### config.mk
export PLATFORM = ihp-sg13g2
export DESIGN_NAME = clk_div_monitor
export DESIGN_NICKNAME = d
export VERILOG_FILES = /design/src/rtl/clk_div_pkg.sv /design/src/rtl/clk_div_monitor_edge_detect.sv /design/src/rtl/clk_div_monitor.sv
export SDC_FILE = /design/constraint.sdc
export NUM_CORES = 1
export LEC_CHECK = 0
export ABC_AREA = 1
export BUFFER_PORTS_ARGS = -buffer_cell sg13g2_buf_2
export CORE_MARGIN = 25
export CORE_UTILIZATION = 57
export CTS_BUF_LIST = sg13g2_buf_8
export CTS_CLUSTER_SIZE = 8
export DETAILED_ROUTE_END_ITERATION = 12
export PLACE_DENSITY = 0.8
export SYNTH_ARGS = -nofsm -noshare
export SYNTH_HDL_FRONTEND = slang
export SYNTH_HIERARCHICAL = 1
export SYNTH_SLANG_ARGS = --single-unit
### constraint.sdc
create_clock -name clk_in -period 1.8 [get_ports clk_in]
set_input_delay 0.36 -clock clk_in [delete_from_list [all_inputs] [get_ports clk_in]]
set_output_delay 0.36 -clock clk_in [all_outputs]
set_load 0.1 [all_outputs]
### src/rtl/clk_div_pkg.sv
// rtl/clk_div_pkg.sv - shared state type and ratio helpers for the clock divider and its monitor.
package clk_div_pkg;

    typedef enum logic [1:0] {
        IDLE    = 2'd0,
        ACQUIRE = 2'd1,
        LOCKED  = 2'd2,
        STALL   = 2'd3
    } mon_state_e;

    // Expected clk_in cycles per divided-clock phase.
    function automatic int half_period(input int divisor);
        return divisor / 2;
    endfunction

    function automatic bit divisor_ok(input int divisor);
        return (divisor >= 2) && ((divisor % 2) == 0);
    endfunction

endpackage

### src/rtl/clk_div_monitor_edge_detect.sv
// rtl/clk_div_monitor_edge_detect.sv - samples the divided clock and produces edge detects and registered strobes.
// CLK_DIV_MONITOR_SYNC_EN inserts a 2-flop synchronizer ahead of the sampling flop.
module clk_div_monitor_edge_detect (
    input  logic clk_in,
    input  logic rst_n,
    input  logic clk_div,
    output logic edge_det,
    output logic rise_det,
    output logic rise_stb,
    output logic fall_stb
);

    logic sample;
    logic d_q;
    logic primed;

`ifdef CLK_DIV_MONITOR_SYNC_EN
    logic [1:0] sync_q;

    always_ff @(posedge clk_in or negedge rst_n) begin
        if (!rst_n) begin
            sync_q <= 2'b00;
        end else begin
            sync_q <= {sync_q[0], clk_div};
        end
    end

    assign sample = sync_q[1];
`else
    assign sample = clk_div;
`endif

    // d_q resets low, so the first post-reset cycle is masked to avoid a false rise.
    assign edge_det = primed && (sample != d_q);
    assign rise_det = edge_det && sample;

    always_ff @(posedge clk_in or negedge rst_n) begin
        if (!rst_n) begin
            d_q      <= 1'b0;
            primed   <= 1'b0;
            rise_stb <= 1'b0;
            fall_stb <= 1'b0;
        end else begin
            d_q      <= sample;
            primed   <= 1'b1;
            rise_stb <= rise_det;
            fall_stb <= edge_det && !sample;
        end
    end

endmodule

### src/rtl/clk_div_monitor.sv
// rtl/clk_div_monitor.sv - edge strobes, tick counter, half-period check and lock/stall FSM for a divided clock.
// Optional CLK_DIV_MONITOR_SYNC_EN synchronizes clk_div before sampling (see edge_detect).
module clk_div_monitor
    import clk_div_pkg::*;
#(
    parameter int DIVISOR    = 4,
    parameter int CNT_W      = 16,
    parameter int LOCK_EDGES = 4,
    parameter int TIMEOUT    = 64
) (
    input  logic             clk_in,
    input  logic             rst_n,
    input  logic             clk_div,
    input  logic             cnt_clr,
    input  logic             err_clr,
    output logic             rise_stb,
    output logic             fall_stb,
    output logic [CNT_W-1:0] tick_count,
    output logic             period_err,
    output logic             locked,
    output logic             stalled
);

    localparam int HP_W   = $clog2(TIMEOUT + 1);
    localparam int GOOD_W = $clog2(LOCK_EDGES + 1);

    localparam logic [HP_W-1:0]   HP_MAX    = HP_W'(TIMEOUT);
    localparam logic [HP_W:0]     HP_EXPECT = (HP_W + 1)'(half_period(DIVISOR));
    localparam logic [GOOD_W-1:0] GOOD_LAST = GOOD_W'(LOCK_EDGES - 1);

    if (!divisor_ok(DIVISOR)) begin : g_chk_divisor
        $fatal(1, "clk_div_monitor: DIVISOR must be even and >= 2");
    end
    if (LOCK_EDGES < 1) begin : g_chk_lock
        $fatal(1, "clk_div_monitor: LOCK_EDGES must be >= 1");
    end
    if (TIMEOUT <= half_period(DIVISOR)) begin : g_chk_timeout
        $fatal(1, "clk_div_monitor: TIMEOUT must exceed DIVISOR/2");
    end

    logic edge_det;
    logic rise_det;

    clk_div_monitor_edge_detect u_edge (
        .clk_in   (clk_in),
        .rst_n    (rst_n),
        .clk_div  (clk_div),
        .edge_det (edge_det),
        .rise_det (rise_det),
        .rise_stb (rise_stb),
        .fall_stb (fall_stb)
    );

    mon_state_e        state;
    mon_state_e        state_nxt;
    logic [HP_W-1:0]   hp_cnt;
    logic [GOOD_W-1:0] good_cnt;
    logic [GOOD_W-1:0] good_nxt;
    logic              period_ok;
    logic              timeout;
    logic              err_set;

    // hp_cnt holds cycles since the last edge, so the phase just ended is hp_cnt+1 long.
    assign period_ok = (({1'b0, hp_cnt} + (HP_W + 1)'(1)) == HP_EXPECT);
    assign timeout   = (hp_cnt == HP_MAX);

    always_comb begin
        state_nxt = state;
        good_nxt  = good_cnt;
        err_set   = 1'b0;
        case (state)
            IDLE: begin
                if (edge_det) begin
                    state_nxt = ACQUIRE;
                    good_nxt  = '0;
                end else if (timeout) begin
                    state_nxt = STALL;
                end
            end
            ACQUIRE: begin
                if (edge_det) begin
                    if (period_ok) begin
                        if (good_cnt == GOOD_LAST) begin
                            state_nxt = LOCKED;
                            good_nxt  = '0;
                        end else begin
                            good_nxt = good_cnt + GOOD_W'(1);
                        end
                    end else begin
                        good_nxt = '0;
                        err_set  = 1'b1;
                    end
                end else if (timeout) begin
                    state_nxt = STALL;
                end
            end
            LOCKED: begin
                if (edge_det) begin
                    if (!period_ok) begin
                        state_nxt = ACQUIRE;
                        good_nxt  = '0;
                        err_set   = 1'b1;
                    end
                end else if (timeout) begin
                    state_nxt = STALL;
                end
            end
            STALL: begin
                if (edge_det) begin
                    state_nxt = ACQUIRE;
                    good_nxt  = '0;
                end
            end
            default: begin
                state_nxt = IDLE;
                good_nxt  = '0;
            end
        endcase
    end

    always_ff @(posedge clk_in or negedge rst_n) begin
        if (!rst_n) begin
            state    <= IDLE;
            good_cnt <= '0;
            locked   <= 1'b0;
            stalled  <= 1'b0;
        end else begin
            state    <= state_nxt;
            good_cnt <= good_nxt;
            locked   <= (state_nxt == LOCKED);
            stalled  <= (state_nxt == STALL);
        end
    end

    always_ff @(posedge clk_in or negedge rst_n) begin
        if (!rst_n) begin
            hp_cnt <= '0;
        end else if (edge_det) begin
            hp_cnt <= '0;
        end else if (!timeout) begin
            hp_cnt <= hp_cnt + HP_W'(1);
        end
    end

    // A clear coincident with a rise counts that rise.
    always_ff @(posedge clk_in or negedge rst_n) begin
        if (!rst_n) begin
            tick_count <= '0;
        end else if (cnt_clr) begin
            tick_count <= CNT_W'(rise_det);
        end else if (rise_det) begin
            tick_count <= tick_count + CNT_W'(1);
        end
    end

    // A new mismatch outranks err_clr in the same cycle.
    always_ff @(posedge clk_in or negedge rst_n) begin
        if (!rst_n) begin
            period_err <= 1'b0;
        end else begin
            period_err <= (period_err && !err_clr) || err_set;
        end
    end

endmodule
==> key figures, run 1 <==
Worst setup path
  – RR Endpoint: tick_count[15]
  – CP startpoint: clk_div
  – Kind of cell adding the most delay to the critical path: simple AND/OR/NAND/NOR gates
  – Flop-to-flop setup slack: 0.34 ns
  – Critical Path RT: about 1.9 ns
  – CP Max Fanout: 5
  – CP Capture Type: flop
  – Reg-to-reg startpoint: u_edge/d_q
  – Crit-path cells: buf_2 > nand3b_1 > inv_1 > nor2_1 > inv_1 > nand2_1 > nor4_1 > nand4_1 > nand2_1 > nand2_1 > nor2b_1
  – CP most frequent cell: nand2_1
  – Buffers and inverters on the worst path: 3
  – Critical path launch point type: input port
  – Worst Path Arrival: 1.54 ns
  – Worst Reg-to-Reg Cells: 10
  – Setup CP Type: in2reg
  – Slowest cell on crit path: nor4_1
  – Max incr delay on CP: 0.28 ns

Routing
  – # DRC: 0
  – Via Count: 1253
  – WL final: 4720 um
  – Antenna Violating Nets Remaining: 0
  – Initial detailed-routing violation count: 114
  – Vias/cell: 5.75
  – DRT Pass-1 Iters: 4
  – Average wire per standard cell: ~22 um

GRT
  – Initial antenna violation count: 0
  – GRT Metal2 Usage: 0.131
  – Grt Metal3 use: 0.0746
  – GRT Overall Usage: 0.0501
  – Pin count of the biggest net entering global routing: 9
  – Grt total ovfl: 0
  – Vias in the first global route: 1316
  – Layer with the highest usage: Metal2
  – Grt Metal4 use: 0.00197
  – First-pass GRT wire length: 7980 um

Logic synthesis
  – Syn_area_per_cell: 16.3 um^2
  – Post-synthesis sequential area ratio: 0.600
  – Syn_nets: 180
  – Post-synth cell types: 21
  – Synth Warn #: 4
  – Mapped Cells: 175
  – Synthesized area: between 2000 and 3000 um^2
  – Post-synthesis register bit count: 35

Clocking
  – Total CTS buffers: 9
  – CTS resizes: 0
  – Clk root buf: buf_8
  – Worst skew pair latency: 0.16 ns
  – Postcts setup bufs: 0
  – Reg clk slew, reported paths: 0.03 ns
  – Count of hold-fix buffers inserted at cts: 0
  – TritonCTS clock tree: done
  – Sink Count: 35
  – Htree depth: 3
  – Clock Path Buffers: 2

STA
  – WHS: 0.273 ns
  – Tightest Pin Transition: ~0.3 ns
  – Sum Neg Setup Slack: 0 ns
  – Unrepaired setup endpoints after global routing: false
  – Max-slew violations: 0
  – Crit path time final: 1.50 ns
  – Final hold vios: 0
  – Final Cycle Share: 0.832
  – Maximum clock rate: about 0.67 GHz
  – Max-slew headroom: 0.878
  – Clock skew: 0.00182 ns
  – Max-fanout violation count: 0
  – Final-report setup violation count: 0

Pwr
  – Total internal power: 1560 uW
  – Sequential power share: 0.603
  – Net Sw Power: 370 uW
  – Total Power: 1930 uW
  – Combinational power share: 0.093
  – Leakage: approximately 0.11 uW
  – Switching share of total power: 0.192
  – PD cells: 579 nW/um^2
  – Clock power share: 0.304
  – Maximum vdd ir drop: 0.00666 V

Final layout
  – Syn-to-layout area delta: 16.8%
  – Final core occ: 0.700
  – Final net count: between 200 and 250
  – Final Cell Area: 3340 um^2
  – Ant diodes: 0
  – Share of layout cells above drive strength 1: 0.197

Flow run
  – Max_cap viols: 0

Hold path
  – Min-delay src: good_cnt[2]
  – Worst Hold End: good_cnt[2]
  – Hold Crit Class: reg2reg
  – Hold Path Cell Cnt: 1

Floorplanning
  – Initial Utilization: 0.599
  – # Taps: 0
  – Die width: ~120 um
  – Num rows: 18
  – Core area: 4770 um^2
  – Die H: 121 um
  – Ports: 26
  – DIE AREA: 14600 um^2

Placed design
  – Placement Cell Area: 3100 um^2
  – GP Congestion: 0.518
  – Input/output buffers: 25
  – DP HPWL: 3740 um

Outcome
  – Status: completed
## synthesized netlist by cell type
| cell | number | area [um^2] |
|---|---|---|
| dfrbpq_1 | 35 | 1710 |
| nor2_1 | 33 | 240 |
| inv_1 | 23 | 125 |
| nand2_1 | 18 | 131 |
| nor3_1 | 14 | 127 |
| o21ai_1 | 10 | 90.7 |
| a21oi_1 | 8 | 72.6 |
| and2_1 | 6 | 54.4 |
| nor2b_1 | 5 | 45.4 |
| nor4_1 | 4 | 43.5 |
| nand2_2 | 3 | 32.7 |
| nand3_1 | 3 | 27.2 |
| inv_2 | 2 | 14.5 |
| nand3b_1 | 2 | 25.4 |
| nand4_1 | 2 | 21.8 |
| nor2_2 | 2 | 21.8 |
| buf_1 | 1 | 7.26 |
| buf_8 | 1 | 23.6 |
| nor3_2 | 1 | 16.3 |
| tiehi | 1 | 7.26 |
| xnor2_1 | 1 | 14.5 |
## flip-flops by register name, summed over array words and instances (netlist names), 2 cells and up
name / flops
tick_count: 16
state: 2
good_cnt: 3
hp_cnt: 7
## power by group through the flow
stage	logic (uW)	registers, uW	clock network, uW
CTS	181	1160	597
finish	180	1160	587
global route	204	1170	639
global placement	173	1170	0
floorplan	77.4	1220	0
detailed placement	179	1170	0
## placed cells by master, fill, tap and decap left out, types with 6 or more instances in the layout
cell type,Yosys,layout
nand2_1,18,18
inv_1,23,28
and2_1,6,6
buf_8,1,9
nor2_1,33,33
a21oi_1,8,8
nor3_1,14,14
dfrbpq_1,35,35
o21ai_1,10,10
buf_2,0,26
## worst max path at each step
stage                     cells after the start              to  slack (ns)
after floorplan                               9  tick_count[14]        0.27
after global placement                       11  tick_count[15]        0.27
after detailed placement                     11  tick_count[15]        0.15
after CTS                                    11  tick_count[15]        0.32
after global routing                         11  tick_count[15]        0.12
final                                        11  tick_count[15]        0.30
## kinds of logic (layout without fill, tap and decap cells)
group | count (synthesis) | in the layout | synth area share
xor+xnor | 1 | 1 | 0.00508
simple gates | 93 | 93 | 0.275
flops | 35 | 35 | 0.600
compound gates | 18 | 18 | 0.0572
buf+inv | 27 | 70 | 0.0597
other cells | 1 | 1 | 0.00254
## layer usage
layer   wire [um]  vias up  part of all wire
Metal5          0        -                 0
Metal3       2030       29              0.43
Metal2       2570      555              0.54
Metal1          -      669                 -
Metal4        119        0             0.025
## cell type report
type	count	area [um^2]
clock inverter	5	27.2
fill	228	1430
tie	1	7.26
inverter	25	140
timing repair buffer	31	272
clock buffer	9	212
sequential	35	1710
multi-input combinational	112	963
## per-stage QoR
step,cells,worst slack (ns)
floorplan,175,0.272
global placement,204,0.268
detailed placement,204,0.150
CTS,218,0.323
global route,218,0.117
finish,218,0.303
Note: power is estimated with default switching activity, not from simulation.
==> run 2: changes to the inputs <==
--- a/config.mk
+++ b/config.mk
@@ -5,10 +5,10 @@
 export SDC_FILE = /design/constraint.sdc
 export NUM_CORES = 1
 export LEC_CHECK = 0
-export ABC_AREA = 1
+export ABC_AREA = 0
 export BUFFER_PORTS_ARGS = -buffer_cell sg13g2_buf_2
 export CORE_MARGIN = 25
-export CORE_UTILIZATION = 57
+export CORE_UTILIZATION = 58
 export CTS_BUF_LIST = sg13g2_buf_8
 export CTS_CLUSTER_SIZE = 8
 export DETAILED_ROUTE_END_ITERATION = 12
==> constraint.sdc (replaced) <==
create_clock -name clk_in -period 1.4 [get_ports clk_in]
set_input_delay 0.28 -clock clk_in [delete_from_list [all_inputs] [get_ports clk_in]]
set_output_delay 0.28 -clock clk_in [all_outputs]
set_load 0.1 [all_outputs]
==> key figures, run 2 <==
STA
  – Tightest Pin Transition: 0.336 ns
  – Unrepaired setup endpoints after global routing: false
  – Max-fanout violation count: 0
  – Final hold vios: 0
  – Final-report setup violation count: 0
  – Sum Neg Setup Slack: 0 ns
  – Max-slew violations: 0
  – Setup WS post-layout: 0.117 ns
  – Final Cycle Share: 0.917
  – Crit path time final: 1.28 ns
  – Max-slew headroom: 0.866
  – WHS: roughly 0.22 ns
  – Clock skew: 0.00364 ns
  – Maximum clock rate: ~0.78 GHz

Clocking
  – Sink Count: 35
  – Htree depth: 3
  – Reg clk slew, reported paths: around 0.030 ns
  – TritonCTS clock tree: done
  – Count of hold-fix buffers inserted at cts: 0
  – Postcts setup bufs: 0
  – Total CTS buffers: 9
  – Worst skew pair latency: 0.17 ns
  – Clk root buf: buf_8
  – Clock Path Buffers: 2

Pwr
  – Total internal power: 2080 uW
  – Maximum vdd ir drop: 0.00983 V
  – Clock power share: 0.289
  – Leakage: 0.102 uW
  – Sequential power share: 0.592
  – Combinational power share: 0.119
  – Net Sw Power: between 500 and 600 uW
  – Switching share of total power: 0.200
  – PD cells: 731 nW/um^2

Placed design
  – Input/output buffers: 25
  – GP Congestion: 0.495
  – DP HPWL: 3980 um
  – Dpl ws: -0.0678 ns

GRT
  – Grt total ovfl: 0
  – Layer with the highest usage: Metal2
  – Pin count of the biggest net entering global routing: 9
  – GRT Overall Usage: 0.0526
  – Vias in the first global route: 1293
  – First-pass GRT wire length: 8250 um
  – Grt Metal3 use: 0.0687
  – Grt Metal4 use: 0.00322
  – Initial antenna violation count: 0
  – GRT Metal2 Usage: 0.149

Worst setup path
  – CP Max Fanout: 8
  – Critical path launch point type: input port
  – Worst Path Arrival: 1.30 ns
  – Critical Path RT: 1.42 ns
  – Setup CP Type: in2reg
  – CP Capture Type: flop
  – Reg-to-reg startpoint: u_edge/d_q
  – CP startpoint: clk_div

Logic synthesis
  – Top-count cell post-synth: dfrbpq_1
  – Post-synthesis register bit count: 35
  – Synthesized area: approximately 3000 um^2
  – Ys flop type: dfrbpq_1
  – Post-synth cell types: 28
  – Cell taking the most area after synthesis: dfrbpq_1
  – Syn_nets: 173
  – Post-synth top cells: dfrbpq_1, nor2_1, xnor2_1, nand2_1
  – Post-synthesis sequential area ratio: 0.567
  – Synth Warn #: 4
  – Mapped Cells: 168
  – Yosys top cell area share: 0.567
  – Syn_area_per_cell: approximately 18 um^2
  – Top cells by area, synth: dfrbpq_1, xnor2_1, nor2_1, xor2_1, nand3_1

Final layout
  – Final core occ: 0.729
  – Share of layout cells above drive strength 1: 0.176
  – Final net count: 218
  – Most common cell after layout, fill and taps aside: dfrbpq_1
  – Commonest non-fill, non-tap cells in the layout: dfrbpq_1, nor2_1, buf_2, inv_1, buf_1
  – Ant diodes: 0
  – Max FFs per register: 16
  – Biggest regs: tick_count: 16 flops, hp_cnt: 7 flops, good_cnt: 3 flops
  – Reg with most FFs: tick_count
  – Syn-to-layout area delta: 17.3%

Flow run
  – Max_cap viols: 0

Floorplanning
  – Num rows: 18
  – Die width: approximately 120 um
  – # Taps: 0
  – Core area: 4870 um^2
  – Die H: between 100 and 150 um
  – Ports: 26
  – DIE AREA: 14900 um^2
  – Initial Utilization: 0.622

Outcome
  – Status: completed

Hold path
  – Min-delay src: clk_div
  – Hold Crit Class: in2reg

Routing
  – Initial detailed-routing violation count: 96
  – # DRC: 0
  – DRT Pass-1 Iters: 4
  – Average wire per standard cell: between 20 and 25 um
  – Vias/cell: ~6
  – Antenna Violating Nets Remaining: 0
  – WL final: around 5400 um
  – Via Count: 1297
-- run 2: cell count changes after synthesis, sizes merged, moves of 5 or more --
cell and change:
nand2 -9, nor3 -11, xor2 +8, nor2 -9, nand3 +7, o21ai -5
xnor2 +13, inv -15
-- run 2: per-layer routing --
layer	up-vias	routed length, um	share of wire
Metal5	-	13	0.0024
Metal4	4	238	0.044
Metal1	688	-	-
Metal2	565	3150	0.59
Metal3	40	1950	0.36
-- run 2: logic make-up (layout without fill, tap and decap cells) --
family	after synthesis	count (layout)	synth area share
AOI/OAI and AO/OA	16	16	0.0570
xor gates and xnor gates	22	22	0.106
buffers and inverters	16	64	0.0384
DFF	35	35	0.567
other	1	1	0.00240
and+or+nand+nor	78	78	0.230
-- run 2: power groups by stage --
stage | Combinational [uW] | Sequential (uW) | Clock [uW]
after CTS | 309 | 1540 | 763
after global routing | 344 | 1540 | 805
after detailed placement | 307 | 1540 | 0
after global placement | 298 | 1540 | 0
after floorplan | 208 | 1580 | 0
final | 310 | 1540 | 750
-- run 2: worst paths after layout --
kind                                        end  slack (ns)  cells after the start
worst max-delay path              tick_count[9]        0.12                      8
worst min-delay path                 u_edge/d_q        0.22                      1
worst max register to register    tick_count[9]        0.15                      7
worst min register to register  u_edge/fall_stb        0.28                      2
max in group asynchronous         tick_count[4]        0.77                      2
min in group asynchronous             hp_cnt[3]        0.33                      1
-- run 2: cell type report --
| type | count | area, um^2 |
|---|---|---|
| Inverter | 10 | 54.4 |
| Multi-Input combinational cell | 116 | 1200 |
| Clock buffer | 9 | 212 |
| Tie cell | 1 | 7.26 |
| Sequential cell | 35 | 1710 |
| Timing Repair Buffer | 40 | 336 |
| Clock inverter | 5 | 27.2 |
| Fill cell | 229 | 1320 |
-- run 2: through the flow --
stage          area, um^2  total power [uW]  cells
6_report             3550              2600    216
5_1_grt              3550              2690    216
4_1_cts              3540              2610    216
3_5_place_dp         3300              1850    202
3_3_place_gp         3300              1840    202
2_1_floorplan        3020              1790    168
-- run 2: worst max-delay path, cell delays in order --
cell     delay (ns)
buf_2          0.07
nor2b_1        0.09
and2_1         0.10
nand4_1        0.16
buf_1          0.19
nor4_2         0.17
xnor2_1        0.11
nor2_1         0.13
-- run 2: repair_timing --
item	CTS	global route
endpoints found under the setup margin	0	1
resized for setup	0	1
endpoints found under the hold margin	0	0
==> run 3: changes to the inputs <==
--- a/config.mk
+++ b/config.mk
@@ -12,7 +12,7 @@
 export CTS_BUF_LIST = sg13g2_buf_8
 export CTS_CLUSTER_SIZE = 8
 export DETAILED_ROUTE_END_ITERATION = 12
-export PLACE_DENSITY = 0.8
+export PLACE_DENSITY = 0.83
 export SYNTH_ARGS = -nofsm -noshare
 export SYNTH_HDL_FRONTEND = slang
 export SYNTH_HIERARCHICAL = 1
==> key figures, run 3 (synthesized netlist as in run 2, its figures left out) <==
Clocking
  – Reg clk slew, reported paths: approximately 0.030 ns
  – Clk root buf: buf_8
  – CTS resizes: 0
  – Worst skew pair latency: approximately 0.17 ns
  – Count of hold-fix buffers inserted at cts: 0
  – Total CTS buffers: 9
  – Clock Path Buffers: 2
  – TritonCTS clock tree: done
  – Htree depth: 3
  – Postcts setup bufs: 0
  – Sink Count: 35

Placed design
  – DP HPWL: 4040 um
  – Input/output buffers: 25
  – Inst Count DP: 201
  – GP Congestion: about 0.49
  – Placement Cell Area: ~3300 um^2

Final layout
  – Final Non-Filler Cells: 215
  – Commonest non-fill, non-tap cells in the layout: dfrbpq_1, nor2_1, buf_2, inv_1
  – Final net count: 217
  – Reg with most FFs: tick_count
  – Final core occ: 0.726
  – Share of layout cells above drive strength 1: 0.172
  – Max FFs per register: 16
  – Final Cell Area: ~3500 um^2
  – Syn-to-layout area delta: 16.7%
  – Most common cell after layout, fill and taps aside: dfrbpq_1
  – Fillers: 214
  – Ant diodes: 0
  – Biggest regs: tick_count: 16 flops, hp_cnt: 7 flops, good_cnt: 3 flops

GRT
  – Grt total ovfl: 0
  – Initial antenna violation count: 0
  – Vias in the first global route: 1294
  – First-pass GRT wire length: 8400 um
  – Pin count of the biggest net entering global routing: 9
  – GRT Overall Usage: 0.0527

Floorplanning
  – Ports: 26
  – Die width: ~120 um
  – # Taps: 0
  – DIE AREA: 14900 um^2
  – Num rows: 18
  – Initial Utilization: 0.622
  – Core area: 4870 um^2
  – Die H: 122 um

Worst setup path
  – Reg-to-reg startpoint: u_edge/d_q
  – Worst Path Arrival: 1.32 ns
  – CP Capture Type: flop
  – Setup CP Type: in2reg
  – Critical path launch point type: input port
  – CP Max Fanout: 8
  – CP startpoint: clk_div
  – Critical Path RT: 1.45 ns

STA
  – Crit path time final: ~1.3 ns
  – Unrepaired setup endpoints after global routing: false
  – Max-fanout violation count: 0
  – Tightest Pin Transition: between 0.2 and 0.3 ns
  – Max-slew violations: 0
  – Final Cycle Share: 0.911
  – Maximum clock rate: about 0.78 GHz
  – Clock skew: 0.00255 ns
  – Final hold vios: 0
  – Max-slew headroom: 0.882
  – Final-report setup violation count: 0

Routing
  – WL final: between 5000 and 6000 um
  – Via Count: around 1300
  – WL Metal4: 118 um
  – Wl on Metal2: 2920 um
  – # DRC: 0
  – DR WL Metal3: approximately 2100 um
  – Vias/cell: 6.08
  – Antenna Violating Nets Remaining: 0
  – Average wire per standard cell: approximately 24 um
  – Initial detailed-routing violation count: 110
  – DRT Pass-1 Iters: 4

Pwr
  – PD cells: around 740 nW/um^2
  – Total Power: 2610 uW
  – Maximum vdd ir drop: 0.00711 V
  – Leakage: 0.106 uW

Hold path
  – Hold Crit Class: in2reg
  – Min-delay src: clk_div

Flow run
  – Max_cap viols: 0

Outcome
  – Status: completed
[run 3: metrics by stage]
stage | hold WS, ns | setup WS [ns] | TNS, ns
after floorplan | 0.261 | 0.00951 | 0
after global placement | 0.274 | 0.0508 | 0
after detailed placement | 0.277 | -0.0348 | -0.0348
after CTS | 0.216 | 0.148 | 0
after global routing | 0.213 | 0.0481 | 0
final | 0.226 | 0.125 | 0
[run 3: final cells by class]
cell class	instances	area [um^2]	area share
Timing Repair Buffer	39	328	0.0930
Multi-Input combinational cell	116	1190	0.336
Tie cell	1	7.26	0.00206
Inverter	10	54.4	0.0154
Sequential cell	35	1710	0.486
Clock inverter	5	27.2	0.00771
Clock buffer	9	212	0.0601
[run 3: report_power, final]
part | switching, uW | internal [uW]
clock | 279 | 482
combinational | 197 | 111
sequential | 59.4 | 1480
[run 3: worst paths after layout]
path	to	slack, ns	depth (start not counted)
max in group asynchronous	u_edge/rise_stb	0.74	2
min in group asynchronous	tick_count[12]	0.36	1
hold reg to reg	good_cnt[2]	0.28	1
hold / removal	u_edge/d_q	0.23	1
setup / recovery	tick_count[12]	0.12	8
setup reg to reg	tick_count[12]	0.15	7
[run 3: critical path: stages]
cell and delay (ns):
buf_2 0.07, nor2b_1 0.10, and2_1 0.11, nand4_1 0.16, buf_1 0.17, nor4_1 0.24, xnor2_1 0.14, nor2_1 0.05
[run 3: routing by layer]
metal   GRT usage  part of all wire
Metal4          0             0.023
Metal2      0.141              0.56
Metal3     0.0773              0.41
Metal5          0                 0
